File: src/rtl/la_axis_egress_arb_pkg.sv
// Shared types for the LA egress arbiter slice.
// Latency: n/a (types and constants only).
// Backpressure: n/a.
package la_pkg;

  localparam int AXIS_TUSER_W = 2;

  // Source identifiers, also used as the m_tsrc encoding.
  localparam logic SRC_LA = 1'b0;
  localparam logic SRC_UP = 1'b1;

  typedef enum logic [1:0] {
    ARB_IDLE = 2'd0,
    ARB_GNT0 = 2'd1,
    ARB_GNT1 = 2'd2
  } arb_state_t;

endpackage

File: src/rtl/la_axis_egress_arb_if.sv
// AXI-Stream bundle: tdata/tstrb/tkeep/tlast/tvalid/tuser forward, tready back.
// Latency: n/a (wires only).
// Backpressure: tready from the slave side gates each tvalid beat.
// Ports: master drives the forward signals and samples tready; slave the reverse.
interface la_axis_if #(
  parameter int DATA_W = 32
);
  import la_pkg::*;

  logic [DATA_W-1:0]       tdata;
  logic [DATA_W/8-1:0]     tstrb;
  logic [DATA_W/8-1:0]     tkeep;
  logic                    tlast;
  logic                    tvalid;
  logic [AXIS_TUSER_W-1:0] tuser;
  logic                    tready;

  modport master (
    output tdata, tstrb, tkeep, tlast, tvalid, tuser,
    input  tready
  );

  modport slave (
    input  tdata, tstrb, tkeep, tlast, tvalid, tuser,
    output tready
  );

endinterface

File: src/rtl/la_axis_egress_arb_rr_pick.sv
// Two-way picker: forced port 1, then LA high priority, then round-robin.
// Latency: purely combinational.
// Backpressure: none; the caller decides when the pick is consumed.
// Ports: req[1:0] per-port requests, hpri LA priority, force1 starvation override,
//        last_gnt previous winner; gnt_vld/gnt_id the chosen port.
module la_rr_pick
  import la_pkg::*;
(
  input  logic [1:0] req,
  input  logic       hpri,
  input  logic       force1,
  input  logic       last_gnt,
  output logic       gnt_vld,
  output logic       gnt_id
);

  always_comb begin
    gnt_vld = 1'b1;
    gnt_id  = SRC_LA;
    if (force1) begin
      gnt_id = SRC_UP;
    end else if (hpri && req[0]) begin
      gnt_id = SRC_LA;
    end else if (&req) begin
      // Tie: the port that did not win last time.
      gnt_id = ~last_gnt;
    end else if (req[0]) begin
      gnt_id = SRC_LA;
    end else if (req[1]) begin
      gnt_id = SRC_UP;
    end else begin
      gnt_vld = 1'b0;
    end
  end

endmodule

File: src/rtl/la_axis_egress_arb.sv
// Packet-atomic arbiter muxing LA trace (s0) and user stream (s1) onto one AXIS master.
// Latency: one cycle from request in IDLE to grant; back-to-back packets lose no cycle.
// Backpressure: m.tready passes straight to the granted source; the other sees tready=0.
// Ports: axis_clk/axis_rst (sync, active high), s0/s1 slave streams, la_hpri_req,
//        m master stream, m_tsrc source of the current beat, arb_busy packet in flight.
module la_axis_egress_arb
  import la_pkg::*;
#(
  parameter int pDATA_WIDTH = 32,
  parameter int STARVE_PKTS = 4
) (
  input  logic      axis_clk,
  input  logic      axis_rst,
  la_axis_if.slave  s0,
  input  logic      la_hpri_req,
  la_axis_if.slave  s1,
  la_axis_if.master m,
  output logic      m_tsrc,
  output logic      arb_busy
);

  localparam logic [7:0] STARVE_MAX = 8'(STARVE_PKTS);

  arb_state_t state_q, state_d;
  logic       last_gnt_q;
  logic [7:0] starve_q;

  logic own;
  logic sel1;
  logic tlast_acc;
  logic arb_en;
  logic force1;
  logic gnt_vld;
  logic gnt_id;

  logic [pDATA_WIDTH-1:0]   mux_tdata;
  logic [pDATA_WIDTH/8-1:0] mux_tstrb;
  logic [pDATA_WIDTH/8-1:0] mux_tkeep;

  // Outputs are forced quiet while reset is held, even before the state clears.
  assign own  = (state_q != ARB_IDLE) && !axis_rst;
  assign sel1 = (state_q == ARB_GNT1);

  assign mux_tdata = sel1 ? s1.tdata : s0.tdata;
  assign mux_tstrb = sel1 ? s1.tstrb : s0.tstrb;
  assign mux_tkeep = sel1 ? s1.tkeep : s0.tkeep;

  assign m.tdata  = mux_tdata;
  assign m.tstrb  = mux_tstrb;
  assign m.tkeep  = mux_tkeep;
  assign m.tuser  = sel1 ? s1.tuser : s0.tuser;
  assign m.tlast  = sel1 ? s1.tlast : s0.tlast;
  assign m.tvalid = own && (sel1 ? s1.tvalid : s0.tvalid);

  assign s0.tready = own && !sel1 && m.tready;
  assign s1.tready = own && sel1 && m.tready;

  assign m_tsrc   = (own && sel1) ? SRC_UP : SRC_LA;
  assign arb_busy = own;

  // Re-arbitrate when idle, or on the tlast handshake so the next packet
  // starts on the following cycle without a bubble.
  assign tlast_acc = m.tvalid && m.tready && m.tlast;
  assign arb_en    = (state_q == ARB_IDLE) || tlast_acc;
  assign force1    = s1.tvalid && (starve_q == STARVE_MAX);

  la_rr_pick u_pick (
    .req      ({s1.tvalid, s0.tvalid}),
    .hpri     (la_hpri_req),
    .force1   (force1),
    .last_gnt (last_gnt_q),
    .gnt_vld  (gnt_vld),
    .gnt_id   (gnt_id)
  );

  always_comb begin
    state_d = state_q;
    if (arb_en) begin
      if (!gnt_vld)
        state_d = ARB_IDLE;
      else if (gnt_id == SRC_UP)
        state_d = ARB_GNT1;
      else
        state_d = ARB_GNT0;
    end
  end

  always_ff @(posedge axis_clk) begin
    if (axis_rst) begin
      state_q    <= ARB_IDLE;
      last_gnt_q <= SRC_UP;
      starve_q   <= 8'd0;
    end else begin
      state_q <= state_d;
      if (arb_en && gnt_vld) begin
        last_gnt_q <= gnt_id;
        // Count only LA packets that overtake a waiting user packet.
        if (gnt_id == SRC_UP || !s1.tvalid)
          starve_q <= 8'd0;
        else if (starve_q != STARVE_MAX)
          starve_q <= starve_q + 8'd1;
      end
    end
  end

endmodule

File: src/flat_wrapper.sv
// flat-port wrapper written by rule: the top's interface ports become plain ports
module la_axis_egress_arb_flat import la_pkg::*;
#(
  parameter int pDATA_WIDTH = 32,
  parameter int STARVE_PKTS = 4
)
  (axis_clk, axis_rst, la_hpri_req, m_tsrc, arb_busy, s0_tdata, s0_tstrb, s0_tkeep, s0_tlast, s0_tvalid, s0_tuser, s0_tready, s1_tdata, s1_tstrb, s1_tkeep, s1_tlast, s1_tvalid, s1_tuser, s1_tready, m_tdata, m_tstrb, m_tkeep, m_tlast, m_tvalid, m_tuser, m_tready);
  la_axis_if #(.DATA_W(32)) s0_i ();
  la_axis_if #(.DATA_W(32)) s1_i ();
  la_axis_if #(.DATA_W(32)) m_i ();
  input  logic axis_clk;
  input  logic axis_rst;
  input  logic la_hpri_req;
  output logic m_tsrc;
  output logic arb_busy;
  input wire logic [$bits(s0_i.tdata)-1:0] s0_tdata;
  input wire logic [$bits(s0_i.tstrb)-1:0] s0_tstrb;
  input wire logic [$bits(s0_i.tkeep)-1:0] s0_tkeep;
  input wire logic [$bits(s0_i.tlast)-1:0] s0_tlast;
  input wire logic [$bits(s0_i.tvalid)-1:0] s0_tvalid;
  input wire logic [$bits(s0_i.tuser)-1:0] s0_tuser;
  output wire logic [$bits(s0_i.tready)-1:0] s0_tready;
  input wire logic [$bits(s1_i.tdata)-1:0] s1_tdata;
  input wire logic [$bits(s1_i.tstrb)-1:0] s1_tstrb;
  input wire logic [$bits(s1_i.tkeep)-1:0] s1_tkeep;
  input wire logic [$bits(s1_i.tlast)-1:0] s1_tlast;
  input wire logic [$bits(s1_i.tvalid)-1:0] s1_tvalid;
  input wire logic [$bits(s1_i.tuser)-1:0] s1_tuser;
  output wire logic [$bits(s1_i.tready)-1:0] s1_tready;
  output wire logic [$bits(m_i.tdata)-1:0] m_tdata;
  output wire logic [$bits(m_i.tstrb)-1:0] m_tstrb;
  output wire logic [$bits(m_i.tkeep)-1:0] m_tkeep;
  output wire logic [$bits(m_i.tlast)-1:0] m_tlast;
  output wire logic [$bits(m_i.tvalid)-1:0] m_tvalid;
  output wire logic [$bits(m_i.tuser)-1:0] m_tuser;
  input wire logic [$bits(m_i.tready)-1:0] m_tready;
  assign s0_i.tdata = s0_tdata;
  assign s0_i.tstrb = s0_tstrb;
  assign s0_i.tkeep = s0_tkeep;
  assign s0_i.tlast = s0_tlast;
  assign s0_i.tvalid = s0_tvalid;
  assign s0_i.tuser = s0_tuser;
  assign s0_tready = s0_i.tready;
  assign s1_i.tdata = s1_tdata;
  assign s1_i.tstrb = s1_tstrb;
  assign s1_i.tkeep = s1_tkeep;
  assign s1_i.tlast = s1_tlast;
  assign s1_i.tvalid = s1_tvalid;
  assign s1_i.tuser = s1_tuser;
  assign s1_tready = s1_i.tready;
  assign m_tdata = m_i.tdata;
  assign m_tstrb = m_i.tstrb;
  assign m_tkeep = m_i.tkeep;
  assign m_tlast = m_i.tlast;
  assign m_tvalid = m_i.tvalid;
  assign m_tuser = m_i.tuser;
  assign m_i.tready = m_tready;
  la_axis_egress_arb #(.pDATA_WIDTH(pDATA_WIDTH), .STARVE_PKTS(STARVE_PKTS)) u_core (.axis_clk(axis_clk), .axis_rst(axis_rst), .s0(s0_i), .la_hpri_req(la_hpri_req), .s1(s1_i), .m(m_i), .m_tsrc(m_tsrc), .arb_busy(arb_busy));
endmodule
File: config.mk
export PLATFORM = asap7
export DESIGN_NAME = la_axis_egress_arb_flat
export DESIGN_NICKNAME = d
export VERILOG_FILES = /design/src/rtl/la_axis_egress_arb_pkg.sv /design/src/rtl/la_axis_egress_arb_if.sv /design/src/rtl/la_axis_egress_arb_rr_pick.sv /design/src/rtl/la_axis_egress_arb.sv /design/src/flat_wrapper.sv
export SDC_FILE = /design/constraint.sdc
export NUM_CORES = 1
export LEC_CHECK = 0
export BUFFER_PORTS_ARGS = -buffer_cell BUFx2_ASAP7_75t_R
export CAP_MARGIN = 15
export CORE_MARGIN = 1.2
export CORE_UTILIZATION = 31
export CORNER = BC
export CTS_BUF_LIST = BUFx8_ASAP7_75t_R
export CTS_CLUSTER_DIAMETER = 20
export DETAILED_ROUTE_END_ITERATION = 8
export PLACE_DENSITY = 0.68
export RECOVER_POWER = 100
export REMOVE_ABC_BUFFERS = 1
export SETUP_SLACK_MARGIN = 5.0
export SYNTH_ARGS = -nofsm -noshare
export SYNTH_HDL_FRONTEND = slang
export SYNTH_SLANG_ARGS = --single-unit
File: constraint.sdc
# times in ps, capacitances in fF
create_clock -name axis_clk -period 230 [get_ports axis_clk]
set_clock_uncertainty 10 [all_clocks]
set_input_delay 23 -clock axis_clk [delete_from_list [all_inputs] [get_ports axis_clk]]
set_output_delay 23 -clock axis_clk [all_outputs]
set_load 5 [all_outputs]
File: asap7_excerpts/config.mk
# Excerpt of asap7/config.mk
# The design's config.mk overrides what is set with ?=.
export DONT_USE_CELLS          = *x1p*_ASAP7* *xp*_ASAP7*
export DONT_USE_CELLS          += SDF* ICG*
export PLACE_DENSITY ?= 0.60
export MIN_ROUTING_LAYER       ?= M2
export MIN_CLK_ROUTING_LAYER   ?= M4
export MAX_ROUTING_LAYER       ?= M7
File: asap7_excerpts/tech.lef
# Excerpt of asap7/lef/asap7_tech_1x_201209.lef
LAYER M2
  TYPE ROUTING ;
  DIRECTION HORIZONTAL ;
  WIDTH 0.018 ;
  PITCH 0.045 0.036 ;
END M2
LAYER M3
  TYPE ROUTING ;
  DIRECTION VERTICAL ;
  PITCH 0.036 ;
  WIDTH 0.018 ;
END M3
LAYER M4
  TYPE ROUTING ;
  DIRECTION HORIZONTAL ;
  PITCH 0.048 ;
  WIDTH 0.024 ;
END M4
LAYER M5
  TYPE ROUTING ;
  DIRECTION VERTICAL ;
  PITCH 0.048 ;
  WIDTH 0.024 ;
END M5
LAYER M6
  TYPE ROUTING ;
  DIRECTION HORIZONTAL ;
  PITCH 0.064 ;
  WIDTH 0.032 ;
END M6
LAYER M7
  TYPE ROUTING ;
  DIRECTION VERTICAL ;
  PITCH 0.064 ;
  WIDTH 0.032 ;
  TYPE ROUTING ;
  DIRECTION VERTICAL ;
END M7
# Excerpt of asap7/lef/asap7sc7p5t_28_R_1x_220121a.lef
SITE asap7sc7p5t
  CLASS CORE ;
  SIZE 0.054 BY 0.270 ;
END asap7sc7p5t
File: asap7_excerpts/setRC.tcl
# Excerpt of asap7/setRC.tcl
# Resistance in kohm and capacitance in fF, per um of wire. Final timing uses extracted values instead.
set_layer_rc -layer M2 -resistance 4.62311E-02 -capacitance 1.84542E-01
set_layer_rc -layer M3 -resistance 3.63251E-02 -capacitance 1.53955E-01
set_layer_rc -layer M4 -resistance 2.03083E-02 -capacitance 1.89434E-01
set_layer_rc -layer M5 -resistance 1.93005E-02 -capacitance 1.71593E-01
set_layer_rc -layer M6 -resistance 1.18619E-02 -capacitance 1.76146E-01
set_layer_rc -layer M7 -resistance 1.25311E-02 -capacitance 1.47030E-01
set_wire_rc -signal -resistance 3.23151E-02 -capacitance 1.73323E-01
set_wire_rc -clock -resistance 5.13971E-02 -capacitance 1.44549E-01
File: asap7_excerpts/cells.lib
/* Excerpt of the cell library that the flow read, with its values unchanged. It holds, for a
   selection of cell families, the type with the most total area after synthesis of the first run.
   Some cells of the worst setup path after layout of the first run are included. Delay tables are
   given for some arcs of that path. The other tables are samples, cut to their first index points.
   All files have the units and conditions of the first. Everything else is left out. */
/* asap7/lib/NLDM/asap7sc7p5t_AO_RVT_FF_nldm_211120.lib.gz */
library (asap7sc7p5t_AO_RVT_FF_nldm_211120) {
  delay_model : table_lookup;
  capacitive_load_unit (1,ff);
  leakage_power_unit : "1pW";
  time_unit : "1ps";
  voltage_unit : "1V";
  input_threshold_pct_fall : 50;
  input_threshold_pct_rise : 50;
  nom_temperature : 0;
  nom_voltage : 0.77;
  output_threshold_pct_fall : 50;
  output_threshold_pct_rise : 50;
  slew_lower_threshold_pct_fall : 10;
  slew_lower_threshold_pct_rise : 10;
  slew_upper_threshold_pct_fall : 90;
  slew_upper_threshold_pct_rise : 90;
  operating_conditions (PVT_0P77V_0C) {
    process : 1;
    temperature : 0;
    voltage : 0.77;
  }
  lu_table_template (delay_template_7x7_x1) {
    variable_1 : input_net_transition;
    variable_2 : total_output_net_capacitance;
  }
  power_lut_template (power_template_7x7_x1) {
    variable_1 : input_transition_time;
    variable_2 : total_output_net_capacitance;
  }
  cell (AO21x1_ASAP7_75t_R) {
    area : 0.08748;
    leakage_power () {
      value : 82.0151;
    }
    pin (Y) {
      direction : output;
      function : "(A1 * A2) + (B)";
      max_capacitance : 46.08;
      timing () {
        related_pin : "A2";
        timing_sense : positive_unate;
        timing_type : combinational;
        cell_rise (delay_template_7x7_x1) {
          index_1 ("5, 10, 20, 40, 80, 160, 320");
          index_2 ("0.72, 1.44, 2.88, 5.76, 11.52, 23.04, 46.08");
          values ( \
            "12.3905, 14.6609, 18.7278, 26.4243, 41.5564, 71.7318, 132", \
            "13.773, 16.0403, 20.1113, 27.8128, 42.9539, 73.1253, 133.401", \
            "15.9433, 18.2661, 22.3658, 30.0145, 45.1426, 75.31, 135.583", \
            "18.6427, 20.9522, 25.113, 32.9493, 48.1292, 78.3025, 138.572", \
            "22.2918, 24.644, 28.7704, 36.5386, 51.8416, 82.3442, 142.557", \
            "26.7957, 29.3292, 33.5759, 41.3537, 56.4963, 86.8103, 147.537", \
            "31.6977, 34.6586, 39.2014, 47.1008, 62.3716, 92.7601, 153.257" \
          );
        }
      }
      internal_power () {
        related_pin : "B";
        when : "(!A1 * !A2)";
        rise_power (power_template_7x7_x1) {
          index_1 ("5, 10");
          index_2 ("0.72, 1.44");
          values ( \
            "0.124563, 0.130423", \
            "0.118582, 0.123404" \
          );
        }
      }
    }
    pin (A1) {
      direction : input;
      capacitance : 0.620008;
      rise_capacitance : 0.620008;
      fall_capacitance : 0.611597;
    }
    pin (A2) {
      direction : input;
      capacitance : 0.634173;
      rise_capacitance : 0.634173;
      fall_capacitance : 0.634001;
    }
    pin (B) {
      direction : input;
      capacitance : 0.634463;
      rise_capacitance : 0.626818;
      fall_capacitance : 0.634463;
    }
  }
}
/* asap7/lib/NLDM/asap7sc7p5t_INVBUF_RVT_FF_nldm_220122.lib.gz */
library (asap7sc7p5t_INVBUF_RVT_FF_nldm_211120) {
  lu_table_template (delay_template_7x7_x1) {
    variable_1 : input_net_transition;
    variable_2 : total_output_net_capacitance;
  }
  cell (INVx3_ASAP7_75t_R) {
    area : 0.0729;
    pin (Y) {
      direction : output;
      function : "!A";
      max_capacitance : 92.16;
      timing () {
        related_pin : "A";
        timing_sense : negative_unate;
        timing_type : combinational;
        cell_fall (delay_template_7x7_x1) {
          index_1 ("5, 10, 20, 40, 80, 160, 320");
          index_2 ("1.44, 2.88, 5.76, 11.52, 23.04, 46.08, 92.16");
          values ( \
            "3.94595, 5.15738, 7.41293, 11.901, 20.8236, 38.685, 74.3975", \
            "4.88319, 6.47355, 8.99894, 13.435, 22.4194, 40.3153, 75.9561", \
            "6.05869, 8.23703, 11.5694, 16.7122, 25.6521, 43.4184, 79.0566", \
            "7.5174, 10.3766, 14.8628, 21.7159, 32.1808, 49.7489, 85.6011", \
            "9.16174, 12.9761, 18.9832, 28.1473, 41.9186, 62.8259, 98.5197", \
            "10.7417, 15.8353, 23.78, 36.1412, 54.7289, 82.2742, 124.39", \
            "11.5176, 18.3699, 29.0326, 45.4385, 70.5542, 107.662, 162.674" \
          );
        }
      }
    }
    pin (A) {
      direction : input;
      capacitance : 1.95945;
      rise_capacitance : 1.95867;
      fall_capacitance : 1.95945;
    }
  }
}
/* asap7/lib/NLDM/asap7sc7p5t_SIMPLE_RVT_FF_nldm_211120.lib.gz */
library (asap7sc7p5t_SIMPLE_RVT_FF_nldm_250407) {
  power_lut_template (power_template_7x7) {
    variable_1 : input_transition_time;
    variable_2 : total_output_net_capacitance;
  }
  cell (AND3x1_ASAP7_75t_R) {
    area : 0.08748;
    cell_leakage_power : 64.4823;
    leakage_power () {
      value : 64.4823;
    }
    pin (Y) {
      direction : output;
      function : "(A * B * C)";
      max_capacitance : 46.08;
      internal_power () {
        related_pin : "C";
        rise_power (power_template_7x7) {
          index_1 ("5, 10, 20");
          index_2 ("0.72, 1.44, 2.88");
          values ( \
            "0.362125, 0.371959, 0.383826", \
            "0.351447, 0.361175, 0.373079", \
            "0.34154, 0.347904, 0.358508" \
          );
        }
      }
    }
    pin (A) {
      direction : input;
      capacitance : 0.653322;
      rise_capacitance : 0.652422;
      fall_capacitance : 0.653322;
    }
    pin (B) {
      direction : input;
      capacitance : 0.612447;
      rise_capacitance : 0.612447;
      fall_capacitance : 0.601276;
    }
    pin (C) {
      direction : input;
      capacitance : 0.645417;
      rise_capacitance : 0.645417;
      fall_capacitance : 0.633478;
    }
  }
}
/* asap7/lib/NLDM/asap7sc7p5t_SEQ_RVT_FF_nldm_220123.lib */
library (asap7sc7p5t_SEQ_RVT_FF_nldm_220123) {
  lu_table_template (delay_template_7x7) {
    variable_1 : input_net_transition;
    variable_2 : total_output_net_capacitance;
  }
  cell (DFFHQNx1_ASAP7_75t_R) {
    area : 0.2916;
    leakage_power () {
      value : 150.698;
    }
    pin (QN) {
      direction : output;
      function : "IQN";
      max_capacitance : 46.08;
      timing () {
        related_pin : "CLK";
        timing_sense : non_unate;
        timing_type : rising_edge;
        cell_rise (delay_template_7x7) {
          index_1 ("5, 10, 20, 40, 80, 160, 320");
          index_2 ("0.72, 1.44, 2.88, 5.76, 11.52, 23.04, 46.08");
          values ( \
            "33.7549, 37.0862, 42.5329, 51.6495, 67.6078, 98.0141, 158.312", \
            "35.3278, 38.6193, 44.0722, 53.2093, 69.1807, 99.5755, 159.863", \
            "37.8917, 41.225, 46.6707, 55.7888, 71.7458, 102.15, 162.447", \
            "41.5975, 44.9369, 50.3807, 59.4977, 75.4545, 105.863, 166.15", \
            "46.4214, 49.7606, 55.2055, 64.3239, 80.2705, 110.691, 170.977", \
            "52.6827, 56.0193, 61.4665, 70.5944, 86.5556, 116.977, 177.287", \
            "60.1412, 63.481, 68.9239, 78.0464, 94.0076, 124.42, 184.711" \
          );
        }
      }
    }
    pin (CLK) {
      direction : input;
      capacitance : 0.52201;
      rise_capacitance : 0.517449;
      fall_capacitance : 0.52201;
    }
    pin (D) {
      direction : input;
      capacitance : 0.62135;
      rise_capacitance : 0.62135;
      fall_capacitance : 0.619256;
    }
    ff (IQN,IQNN) {
      clocked_on : "CLK";
      next_state : "!D";
    }
  }
}
# The excerpt's cells in the synthesized netlist of the first run
# cell_type n area_um2
set synth_cell_usage {}
lappend synth_cell_usage {AND3x1 49 4.287}
lappend synth_cell_usage {AO21x1 44 3.849}
lappend synth_cell_usage {DFFHQNx1 11 3.208}
lappend synth_cell_usage {INVx3 1 0.073}
lappend synth_cell_usage {{other types (19)} 91 7.829}
lappend synth_cell_usage {total 196 19.246}

# Slew, load and delay along the final worst setup path of the first run
# Extracted parasitics: loads include the wires, and delays are computed at the effective capacitance, not at the whole load.
dict set report layout_path_start {
  kind {flip-flop to output port}
  launch_clk_at_ps 32.1
}
# cell_type arc edge_in_out wire_delay_in_ps input_transition_ps load_cap_fF arc_delay_ps
set layout_arcs {}
lappend layout_arcs {DFFHQNx1 {CLK -> QN} {rise -> rise} 0.0 8.8 4.30 48.1}
lappend layout_arcs {INVx3 {A -> Y} {rise -> fall} 0.3 35.0 5.39 13.3}
lappend layout_arcs {NAND2x1 {B -> Y} {fall -> rise} 0.3 17.4 2.10 14.0}
lappend layout_arcs {BUFx6f {A -> Y} {rise -> rise} 0.1 24.8 33.27 26.5}
lappend layout_arcs {AO21x1 {A2 -> Y} {rise -> rise} 10.4 51.3 0.83 20.0}
lappend layout_arcs {BUFx2 {A -> Y} {rise -> rise} 0.1 9.2 5.27 19.6}
dict set report layout_capture {
  t_arrival_ps 185.4
  t_required_ps 197.0
  path_slack_ps 11.6
}

==> impl_metrics.py, run 1 <==
metrics = {
    "status": {
        "run_status": "complete, no violations",
    },
    "routing": {
        "totalWireLength_um": 737,
        "post-route-drc-count": 0,
        "antenna_violating_nets_post_route": 0,
        "drt_first_iter_violations": 112,
        "drt_pre_antenna_iters": 4,
        "wl_per_cell_um": 1.93,
        "vias_per_cell": 6.41,
        "vias": 2450,
    },
    "setup_path": {
        "cp_cell_sequence": "INVx3, NAND2x1, BUFx6f, AO21x1, BUFx2",
        "cp.buffers_inverters": 3,
        "critical_path.max_fanout": 43,
        "path_delay_family": "buffers and inverters",
        "endpoint_kind": "primary output",
        "regToRegSetupSlack_ps": 19,
        "r2r.worst_path.cells": 6,
        "rr_startpoint": "u_core.state_q[0]$_SDFFE_PP0P_",
        "cp_data_arrival_time_ps": 185,
        "worst_r2r_endpoint": "u_core.starve_q[5]$_SDFFE_PP0P_",
        "timing.setup.critical_path_class": "flip-flop to primary output",
        "critPathSlowestCell": "DFFHQNx1",
        "cp_data_required_time_ps": 197,
        "worstSetupStartpointType": "flip-flop",
        "slowest_delay_ps": 48,
    },
    "floorplanning": {
        "pin_count": 140,
        "rows": 28,
        "design.core.area_um2": 59.2,
        "fp.dieH_um": 10.3,
        "initial_utilization": 0.325,
        "die_w_um": 10.3,
        "die-area_um2": 106,
    },
    "timing": {
        "finalCritPeriodShare": 0.949,
        "worst_slew_margin_rel": 0.819,
        "timing.final.setup_violations": 0,
        "final.min_clock_period_ps": 218,
        "worst_hold_slack_ps": 1.83,
        "tightestPinTransition_ps": 57.9,
        "number_of_hold_violations_in_the_final_report": 0,
        "setup_repair_after_global_routing_missed_its_margin": "no",
        "slew_viol_final": 0,
        "post-route-worst-setup-slack_ps": 11.6,
        "timing.setup.tns_ps": 0,
        "max_freq_mhz": 4580,
    },
    "grt": {
        "number_of_global_route_vias_before_repair": 2269,
        "grt.total_usage": 0.0806,
        "grt_pass1_wl_um": 1140,
        "grt_max_degree": 45,
        "grt-ovfl-total": 0,
    },
    "power_and_ir_drop": {
        "p_sw_mw": 0.187,
        "leakage_nw": 18.5,
        "internal_power_mw": 0.256,
        "power_density_mw_per_mm2": 14400,
        "share_clk_of_total_power": 0.195,
        "power_frac_seq": 0.189,
        "ir_drop_mv": 4.15,
        "sw_frac_of_total": 0.423,
        "power_frac_comb": 0.615,
    },
    "synthesis": {
        "synth_sequential_area_ratio": 0.167,
        "synth_area_per_cell_um2": 0.0982,
        "synthDistinctLibCells": 23,
        "yosys_register_bits": 11,
        "yosys_warnings": 1,
        "syn-instance-count": 196,
        "syn-cell-area_um2": 19.2,
    },
    "min_path": {
        "hp-start": "axis_rst",
        "hold_path_cells": 2,
        "whs_endpoint": "u_core.last_gnt_q$_SDFFE_PP1P_",
        "hp-class": "primary input to flip-flop",
    },
    "cells_and_area": {
        "final_layout_size_suffix_gt1_frac": 0.540,
        "design.final.nets": 419,
        "growth_of_design_area_from_synthesis_to_finish_pct": 59.6,
        "final_cell_area_um2": 30.7,
        "diodes": 0,
    },
    "placed_design": {
        "dp_hpwl_um": 609,
        "detailed_place.area_um2": 30.0,
        "buffer_ports.inserted": 139,
        "routability_congestion_estimate_from_global_placement": 0.541,
        "dp_worst_setup_slack_ps": 15.3,
    },
    "run": {
        "max-cap-violations": 0,
    },
    "clock_tree": {
        "cts_setup_buffers": 0,
        "cts_inserted_buffers": 3,
        "clock_sinks": 11,
        "worst_skew_late_latency_ps": 32,
        "cts.hold.buffers_added": 0,
        "ctsHtreeMaxLevel": 1,
        "ctsLongestPathBuffers": 2,
        "clockRootBuffer": "BUFx8",
        "cts_tree": "done",
        "worst_setup_hold_path_clk_slew_ps": 9,
    },
}
==> worst reg2reg max path: stages, from the launching register on <==
cell and delay (ps):
DFFHQNx1 52, INVx1 15, AND3x1 19, OR2x2 15
AO32x1 39, AND5x1 36, OA21x2 17
==> state kept, by name, summed over array words and instances, names as in the netlist <==
signal / count
u_core.last_gnt_q: 1
u_core.starve_q: 8
u_core.state_q: 2
==> synthesized netlist by cell type <==
cell	instances	area, µm²
AND3x1	49	4.29
AO21x1	44	3.85
OA21x2	18	1.84
INVx1	17	0.744
BUFx2	16	1.17
DFFHQNx1	11	3.21
NAND2x1	6	0.525
AND2x2	5	0.437
AND4x1	4	0.408
AND5x1	4	0.467
AO32x1	4	0.467
NOR2x1	3	0.262
BUFx6f	2	0.292
OR2x2	2	0.175
OR3x1	2	0.175
OR5x1	2	0.233
AO21x2	1	0.102
AO221x1	1	0.146
AOI21x1	1	0.117
INVx2	1	0.0583
INVx3	1	0.0729
OA211x2	1	0.117
OR4x1	1	0.102
==> metal layers <==
layer,global-route usage,wire length (µm),vias up
M2,0.174,256,1187
M7,0,0,-
M3,0.140,289,208
M4,0.0260,104,81
M1,-,-,970
M5,0.0574,86,2
M6,0,0,2
==> stage by stage <==
stage	instances	utilization	power (mW)
floorplan	178	-	0.260
global placement	378	0.508	0.358
detailed placement	378	0.508	0.358
CTS	382	0.518	0.444
global route	382	0.519	0.456
finish	382	0.519	0.443
==> logic make-up (layout without fill, tap and decap cells) <==
logic type / Yosys count / in the layout / synth area share
buffers and inverters: 37 / 167 / 0.121
AOI/OAI and AO/OA: 70 / 70 / 0.345
and+or+nand+nor: 78 / 78 / 0.367
DFF: 11 / 11 / 0.167
==> worst max path at each step <==
| stage | start | to | slack (ps) | depth (start not counted) |
|---|---|---|---|---|
| 6_report | u_core.state_q[1]$_SDFFE_PP0P_ | m_tdata[28] | 12 | 5 |
| 5_1_grt | u_core.state_q[1]$_SDFFE_PP0P_ | m_tdata[13] | 7 | 5 |
| 4_1_cts | u_core.state_q[1]$_SDFFE_PP0P_ | m_tdata[21] | 8 | 5 |
| 3_5_place_dp | u_core.state_q[0]$_SDFFE_PP0P_ | u_core.starve_q[5]$_SDFFE_PP0P_ | 15 | 6 |
| 3_3_place_gp | u_core.state_q[0]$_SDFFE_PP0P_ | u_core.starve_q[5]$_SDFFE_PP0P_ | 16 | 6 |
| 2_1_floorplan | u_core.state_q[0]$_SDFFE_PP0P_ | u_core.starve_q[5]$_SDFFE_PP0P_ | -176 | 5 |
==> placed cells by master, fill, tap and decap left out, drive strengths merged, types with 2 or more instances in the layout <==
master and instances:
BUF 147, AND3 49, AO21 45, INV 20
OA21 18, DFFHQN 11, NAND2 6, AND2 5
AND4 4, AO32 4, AND5 4, NOR2 3
OR2 2, OR5 2, OR3 2
==> power by group through the flow <==
stage / Combinational [mW] / Clock [mW] / Sequential (mW)
floorplan: 0.162 / 0 / 0.0977
global placement: 0.272 / 0 / 0.0856
detailed placement: 0.272 / 0 / 0.0857
CTS: 0.273 / 0.0873 / 0.0839
global route: 0.282 / 0.0897 / 0.0841
finish: 0.273 / 0.0865 / 0.0839
==> repair_timing <==
item                                    CTS  global route
endpoints found under the setup margin   41            38
gates cloned                              0             0
resized for setup                         4             4
==> final cells by class <==
type,count,area (µm²)
flip-flops and latches,11,3.21
repair buffers,144,10.7
inverters,19,0.875
clock buffers,3,0.525
multi-input cells,148,13.7
clock inverters,1,0.0437
fillers,358,28.5
well taps,56,1.63
No activity file was read; power rests on OpenSTA's default activity.
==> inputs of run 2 (changes only) <==
--- a/config.mk
+++ b/config.mk
@@ -7,14 +7,13 @@
 export LEC_CHECK = 0
 export BUFFER_PORTS_ARGS = -buffer_cell BUFx2_ASAP7_75t_R
 export CAP_MARGIN = 15
-export CORE_MARGIN = 1.2
+export CORE_MARGIN = 1.5
 export CORE_UTILIZATION = 31
 export CORNER = BC
 export CTS_BUF_LIST = BUFx8_ASAP7_75t_R
 export CTS_CLUSTER_DIAMETER = 20
 export DETAILED_ROUTE_END_ITERATION = 8
 export PLACE_DENSITY = 0.68
-export RECOVER_POWER = 100
 export REMOVE_ABC_BUFFERS = 1
 export SETUP_SLACK_MARGIN = 5.0
 export SYNTH_ARGS = -nofsm -noshare
==> impl_metrics.py, run 2 (same netlist as run 1, synthesis figures left out) <==
metrics = {
    "setup_path": {
        "timing.setup.critical_path_class": "flip-flop to primary output",
        "path_delay_family": "buffers and inverters",
        "critical_path_depth": 5,
        "slowest_delay_ps": 48,
        "cp_cell_sequence": "INVx3, NAND2x1, BUFx6f, AO21x1, BUFx2",
        "endpoint_kind": "primary output",
        "worstSetupStartpointType": "flip-flop",
        "critical_path.max_fanout": 43,
        "rr_startpoint": "u_core.state_q[0]$_SDFFE_PP0P_",
        "cp_data_arrival_time_ps": 185,
        "regToRegSetupSlack_ps": 17,
        "cp.buffers_inverters": 3,
        "cp_data_required_time_ps": 197,
        "worst_r2r_endpoint": "u_core.starve_q[7]$_SDFFE_PP0P_",
        "critPathSlowestCell": "DFFHQNx1",
        "r2r.worst_path.cells": 6,
    },
    "run": {
        "max-cap-violations": 0,
    },
    "grt": {
        "grt.total_usage": 0.0783,
        "grt_max_degree": 44,
        "number_of_global_route_vias_before_repair": 2295,
        "grt_pass1_wl_um": 1200,
        "grt-ovfl-total": 0,
    },
    "power_and_ir_drop": {
        "power_frac_seq": 0.188,
        "power_frac_comb": 0.616,
        "share_clk_of_total_power": 0.196,
        "power_density_mw_per_mm2": 14500,
        "leakage_nw": 18.7,
        "ir_drop_mv": 3.27,
        "p_sw_mw": 0.190,
        "internal_power_mw": 0.258,
        "design_power_total_mw": 0.448,
        "sw_frac_of_total": 0.424,
    },
    "timing": {
        "slew_viol_final": 0,
        "timing.setup.tns_ps": 0,
        "final.min_clock_period_ps": 218,
        "tightestPinTransition_ps": 54.2,
        "number_of_hold_violations_in_the_final_report": 0,
        "setup_repair_after_global_routing_missed_its_margin": "no",
        "post-route-worst-setup-slack_ps": 12.0,
        "worst_slew_margin_rel": 0.831,
        "timing.final.setup_violations": 0,
        "max_freq_mhz": 4590,
        "finalCritPeriodShare": 0.948,
    },
    "floorplanning": {
        "design.core.area_um2": 59.2,
        "die_w_um": 10.9,
        "rows": 28,
        "die-area_um2": 118,
        "initial_utilization": 0.325,
        "fp.dieH_um": 10.9,
        "pin_count": 140,
    },
    "placed_design": {
        "dp_worst_setup_slack_ps": 13.7,
        "buffer_ports.inserted": 139,
        "routability_congestion_estimate_from_global_placement": 0.530,
        "dp_hpwl_um": 678,
        "detailed_place.area_um2": 30.3,
    },
    "min_path": {
        "hp-start": "axis_rst",
        "hold_path_cells": 2,
        "whs_endpoint": "u_core.last_gnt_q$_SDFFE_PP1P_",
        "hp-class": "primary input to flip-flop",
    },
    "routing": {
        "m3RoutedLength_um": 295,
        "post-route-drc-count": 0,
        "drt_first_iter_violations": 71,
        "vias": 2422,
        "vias_per_cell": 6.29,
        "antenna_violating_nets_post_route": 0,
        "drt-m2-wl_um": 265,
        "m4_length_um": 127,
        "drt_pre_antenna_iters": 3,
        "totalWireLength_um": 789,
        "wl_per_cell_um": 2.05,
        "topRoutingLayerUsed": "M5",
    },
    "cells_and_area": {
        "diodes": 0,
        "top_regs": "u_core.starve_q x8, u_core.state_q x2, u_core.last_gnt_q x1",
        "final_cell_area_um2": 30.9,
        "final_layout_size_suffix_gt1_frac": 0.544,
        "most-common-layout-cells": "BUFx2 (139), AND3x1 (49), AO21x1 (44)",
        "design.final.nets": 422,
        "layout_commonest_cell": "BUFx2",
        "largest_register_ff_count": 8,
        "max_flop_register": "u_core.starve_q",
        "fraction_of_the_core_area_covered_by_cells_at_the_end_of_the_flow": 0.522,
        "growth_of_design_area_from_synthesis_to_finish_pct": 60.6,
    },
    "clock_tree": {
        "cts_tree": "done",
        "worst_setup_hold_path_clk_slew_ps": 9,
        "ctsHtreeMaxLevel": 1,
        "worst_skew_late_latency_ps": 33,
        "cts.hold.buffers_added": 0,
        "cts_setup_buffers": 0,
        "cts_inserted_buffers": 3,
        "ctsLongestPathBuffers": 2,
        "clock_sinks": 11,
        "clockRootBuffer": "BUFx8",
    },
    "status": {
        "run_status": "complete, no violations",
    },
}
run 2: worst reg2reg max path: cells and delay by family (launching register included):
family                 cells  stage delay [ps]
buffers and inverters      1               17
DFF                        1               53
and+or+nand+nor            3               71
AOI/OAI and AO/OA          2               55
run 2: per-layer routing:
layer / GRT usage / vias up
M7: 0 / -
M6: 0 / 0
M5: 0.0573 / 0
M4: 0.0426 / 87
M3: 0.133 / 202
M2: 0.155 / 1157
M1: - / 976
run 2: cell type report:
cell class              count  area (µm²)
repair buffers            147        10.9
flip-flops and latches     11        3.21
well taps                  56        1.63
clock inverters             1      0.0437
inverters                  19       0.875
multi-input cells         148        13.7
fillers                   365        28.3
clock buffers               3       0.525
run 2: how the worst max path moves through the flow:
stage | start | end | slack [ps]
floorplan | u_core.state_q[0]$_SDFFE_PP0P_ | u_core.starve_q[5]$_SDFFE_PP0P_ | -176
global placement | u_core.state_q[0]$_SDFFE_PP0P_ | u_core.starve_q[7]$_SDFFE_PP0P_ | 17
detailed placement | u_core.state_q[0]$_SDFFE_PP0P_ | u_core.starve_q[7]$_SDFFE_PP0P_ | 14
CTS | u_core.state_q[0]$_SDFFE_PP0P_ | m_tdata[30] | 9
global route | u_core.state_q[1]$_SDFFE_PP0P_ | m_tstrb[3] | 8
finish | u_core.state_q[1]$_SDFFE_PP0P_ | m_tdata[18] | 12
run 2: power by group through the flow:
stage          Sequential, mW  Clock (mW)  Combinational (mW)
6_report               0.0840      0.0879               0.276
5_1_grt                0.0843      0.0911               0.287
4_1_cts                0.0841      0.0879               0.277
3_5_place_dp           0.0859           0               0.277
3_3_place_gp           0.0857           0               0.276
2_1_floorplan          0.0977           0               0.162
run 2: metrics by stage:
stage / cells / hold slack [ps]
floorplan: 178 / 17.5
global placement: 381 / 35.8
detailed placement: 381 / 35.7
CTS: 385 / 1.24
global route: 385 / 1.09
finish: 385 / 1.41
run 2: repair_timing:
action | 4_1_cts | 5_1_grt
endpoints found under the hold margin | 0 | 0
gates resized for setup | 2 | 3
endpoints found under the setup margin | 43 | 41
gates cloned | 0 | 0
==> inputs of run 3 (changes only) <==
--- a/config.mk
+++ b/config.mk
@@ -10,12 +10,13 @@
 export CORE_MARGIN = 1.5
 export CORE_UTILIZATION = 31
 export CORNER = BC
-export CTS_BUF_LIST = BUFx8_ASAP7_75t_R
+export CTS_BUF_LIST = BUFx2_ASAP7_75t_R BUFx4_ASAP7_75t_R BUFx8_ASAP7_75t_R
 export CTS_CLUSTER_DIAMETER = 20
 export DETAILED_ROUTE_END_ITERATION = 8
-export PLACE_DENSITY = 0.68
+export PLACE_DENSITY = 0.78
 export REMOVE_ABC_BUFFERS = 1
 export SETUP_SLACK_MARGIN = 5.0
+export SLEW_MARGIN = 20
 export SYNTH_ARGS = -nofsm -noshare
 export SYNTH_HDL_FRONTEND = slang
 export SYNTH_SLANG_ARGS = --single-unit
==> impl_metrics.py, run 3 (same netlist as run 1, synthesis figures left out) <==
metrics = {
    "power_and_ir_drop": {
        "leakage_nw": 18.4,
        "design_power_total_mw": 0.405,
        "ir_drop_mv": 3.69,
        "power_density_mw_per_mm2": 13300,
    },
    "min_path": {
        "hp-class": "primary input to flip-flop",
    },
    "clock_tree": {
        "clock_sinks": 11,
        "cts.hold.buffers_added": 0,
        "ctsLongestPathBuffers": 2,
        "cts_inserted_buffers": 3,
        "clockRootBuffer": "BUFx2",
        "worst_setup_hold_path_clk_slew_ps": 16,
        "cts_tree": "done",
        "ctsHtreeMaxLevel": 1,
        "worst_skew_late_latency_ps": 30,
    },
    "grt": {
        "grt-ovfl-total": 0,
        "grt_max_degree": 44,
        "grt_pass1_wl_um": 1180,
        "number_of_global_route_vias_before_repair": 2173,
        "grt.total_usage": 0.0753,
    },
    "cells_and_area": {
        "layout_commonest_cell": "BUFx2",
        "fillers": 320,
        "largest_register_ff_count": 8,
        "diodes": 0,
        "design.final.nets": 420,
        "growth_of_design_area_from_synthesis_to_finish_pct": 58.7,
        "final_layout_size_suffix_gt1_frac": 0.547,
        "top_regs": "u_core.starve_q x8, u_core.state_q x2, u_core.last_gnt_q x1",
        "max_flop_register": "u_core.starve_q",
        "most-common-layout-cells": "BUFx2 (142), AND3x1 (49), AO21x1 (44)",
    },
    "setup_path": {
        "cp_data_required_time_ps": 197,
        "cp_data_arrival_time_ps": 189,
        "cp_cell_sequence": "BUFx3, BUFx6f, AND3x1, AO21x1, BUFx2",
        "critical_path.max_fanout": 42,
        "critPathSlowestCell": "DFFHQNx1",
        "worstSetupStartpointType": "flip-flop",
        "path_delay_family": "buffers and inverters",
        "cp.buffers_inverters": 3,
        "timing.setup.critical_path_class": "flip-flop to primary output",
        "slowest_delay_ps": 46,
        "endpoint_kind": "primary output",
    },
    "routing": {
        "drt_pre_antenna_iters": 2,
        "totalWireLength_um": 776,
        "m4_length_um": 133,
        "vias": 2465,
        "vias_per_cell": 6.44,
        "antenna_violating_nets_post_route": 0,
        "wl_per_cell_um": 2.03,
        "m3RoutedLength_um": 314,
        "drt-m2-wl_um": 255,
        "drt_first_iter_violations": 126,
        "post-route-drc-count": 0,
    },
    "timing": {
        "tightestPinTransition_ps": 57.3,
        "number_of_hold_violations_in_the_final_report": 0,
        "finalCritPeriodShare": 0.965,
        "timing.setup.tns_ps": 0,
        "max_freq_mhz": 4500,
        "slew_viol_final": 0,
        "worst_slew_margin_rel": 0.821,
        "timing.final.setup_violations": 0,
        "final.min_clock_period_ps": 222,
        "setup_repair_after_global_routing_missed_its_margin": "no",
    },
    "status": {
        "run_status": "complete, no violations",
    },
    "floorplanning": {
        "fp.dieH_um": 10.9,
        "design.core.area_um2": 59.2,
        "die_w_um": 10.9,
        "pin_count": 140,
        "rows": 28,
        "initial_utilization": 0.325,
        "die-area_um2": 118,
    },
    "run": {
        "max-cap-violations": 0,
    },
    "placed_design": {
        "routability_congestion_estimate_from_global_placement": 0.567,
        "buffer_ports.inserted": 139,
        "dp_hpwl_um": 657,
    },
}
run 3: cell count changes in the layout (fill, tap and decap cells not counted), moves of 2 or more:
| cell | previous run | this run |
|---|---|---|
| BUFx2 | 139 | 142 |
| BUFx3 | 6 | 3 |
| BUFx8 | 3 | 0 |
| BUFx6f | 1 | 3 |
run 3: report_power, final:
group	leakage [nW]	switching [mW]	internal, mW	total (mW)
registers	1.82	0.00409	0.0779	0.0820
clock network	0.163	0.0266	0.0190	0.0455
logic	16.4	0.158	0.119	0.277
run 3: worst register-to-register path, stage by stage, from the launching register on:
cell      delay [ps]
DFFHQNx2          51
INVx3             14
AND4x1            23
OR2x2             15
AO32x1            38
AND5x1            37
OA21x2            17
run 3: path summary, 6_finish.rpt:
| check | start | slack, ps | depth (start not counted) | to |
|---|---|---|---|---|
| worst min-delay path | axis_rst | 3 | 2 | u_core.last_gnt_q$_SDFFE_PP1P_ |
| worst max-delay path | u_core.state_q[0]$_SDFFE_PP0P_ | 8 | 5 | m_tdata[28] |
| worst min register to register | u_core.last_gnt_q$_SDFFE_PP1P_ | 42 | 2 | u_core.last_gnt_q$_SDFFE_PP1P_ |
| worst max register to register | u_core.state_q[1]$_SDFFE_PP0P_ | 21 | 6 | u_core.starve_q[5]$_SDFFE_PP0P_ |
run 3: layout make-up:
type / count / area (µm²) / share of cell area
Clock buffer: 3 / 0.219 / 0.00716
Tap cell: 56 / 1.63 / 0.0535
Sequential cell: 11 / 3.22 / 0.105
Multi-Input combinational cell: 148 / 13.7 / 0.449
Timing Repair Buffer: 145 / 10.8 / 0.355
Inverter: 19 / 0.875 / 0.0286
Clock inverter: 1 / 0.0583 / 0.00191
run 3: layer usage:
layer	track usage	share of wire
M4	0.0389	0.17
M2	0.158	0.33
M3	0.135	0.40
M6	0	0
M7	0	0
M5	0.0374	0.094
run 3: metrics by stage:
step | setup WS (ps) | cells | cell area, µm² | hold WS, ps | utilization
detailed placement | 17.6 | 378 | 30.0 | 36.0 | 0.507
global route | 4.81 | 383 | 30.5 | 2.92 | 0.516
finish | 8.02 | 383 | 30.5 | 3.07 | 0.516
floorplan | -176 | 178 | 17.8 | 17.5 | -
CTS | 7.04 | 382 | 30.4 | 3.15 | 0.513
global placement | 20.6 | 378 | 30.0 | 35.7 | 0.507
run 3: repair_timing:
item | in CTS | in global routing
setup endpoints to repair | 43 | 42
setup buffers | 0 | 1
pin swaps | 0 | 0
resized for setup | 9 | 4
cloned | 0 | 0
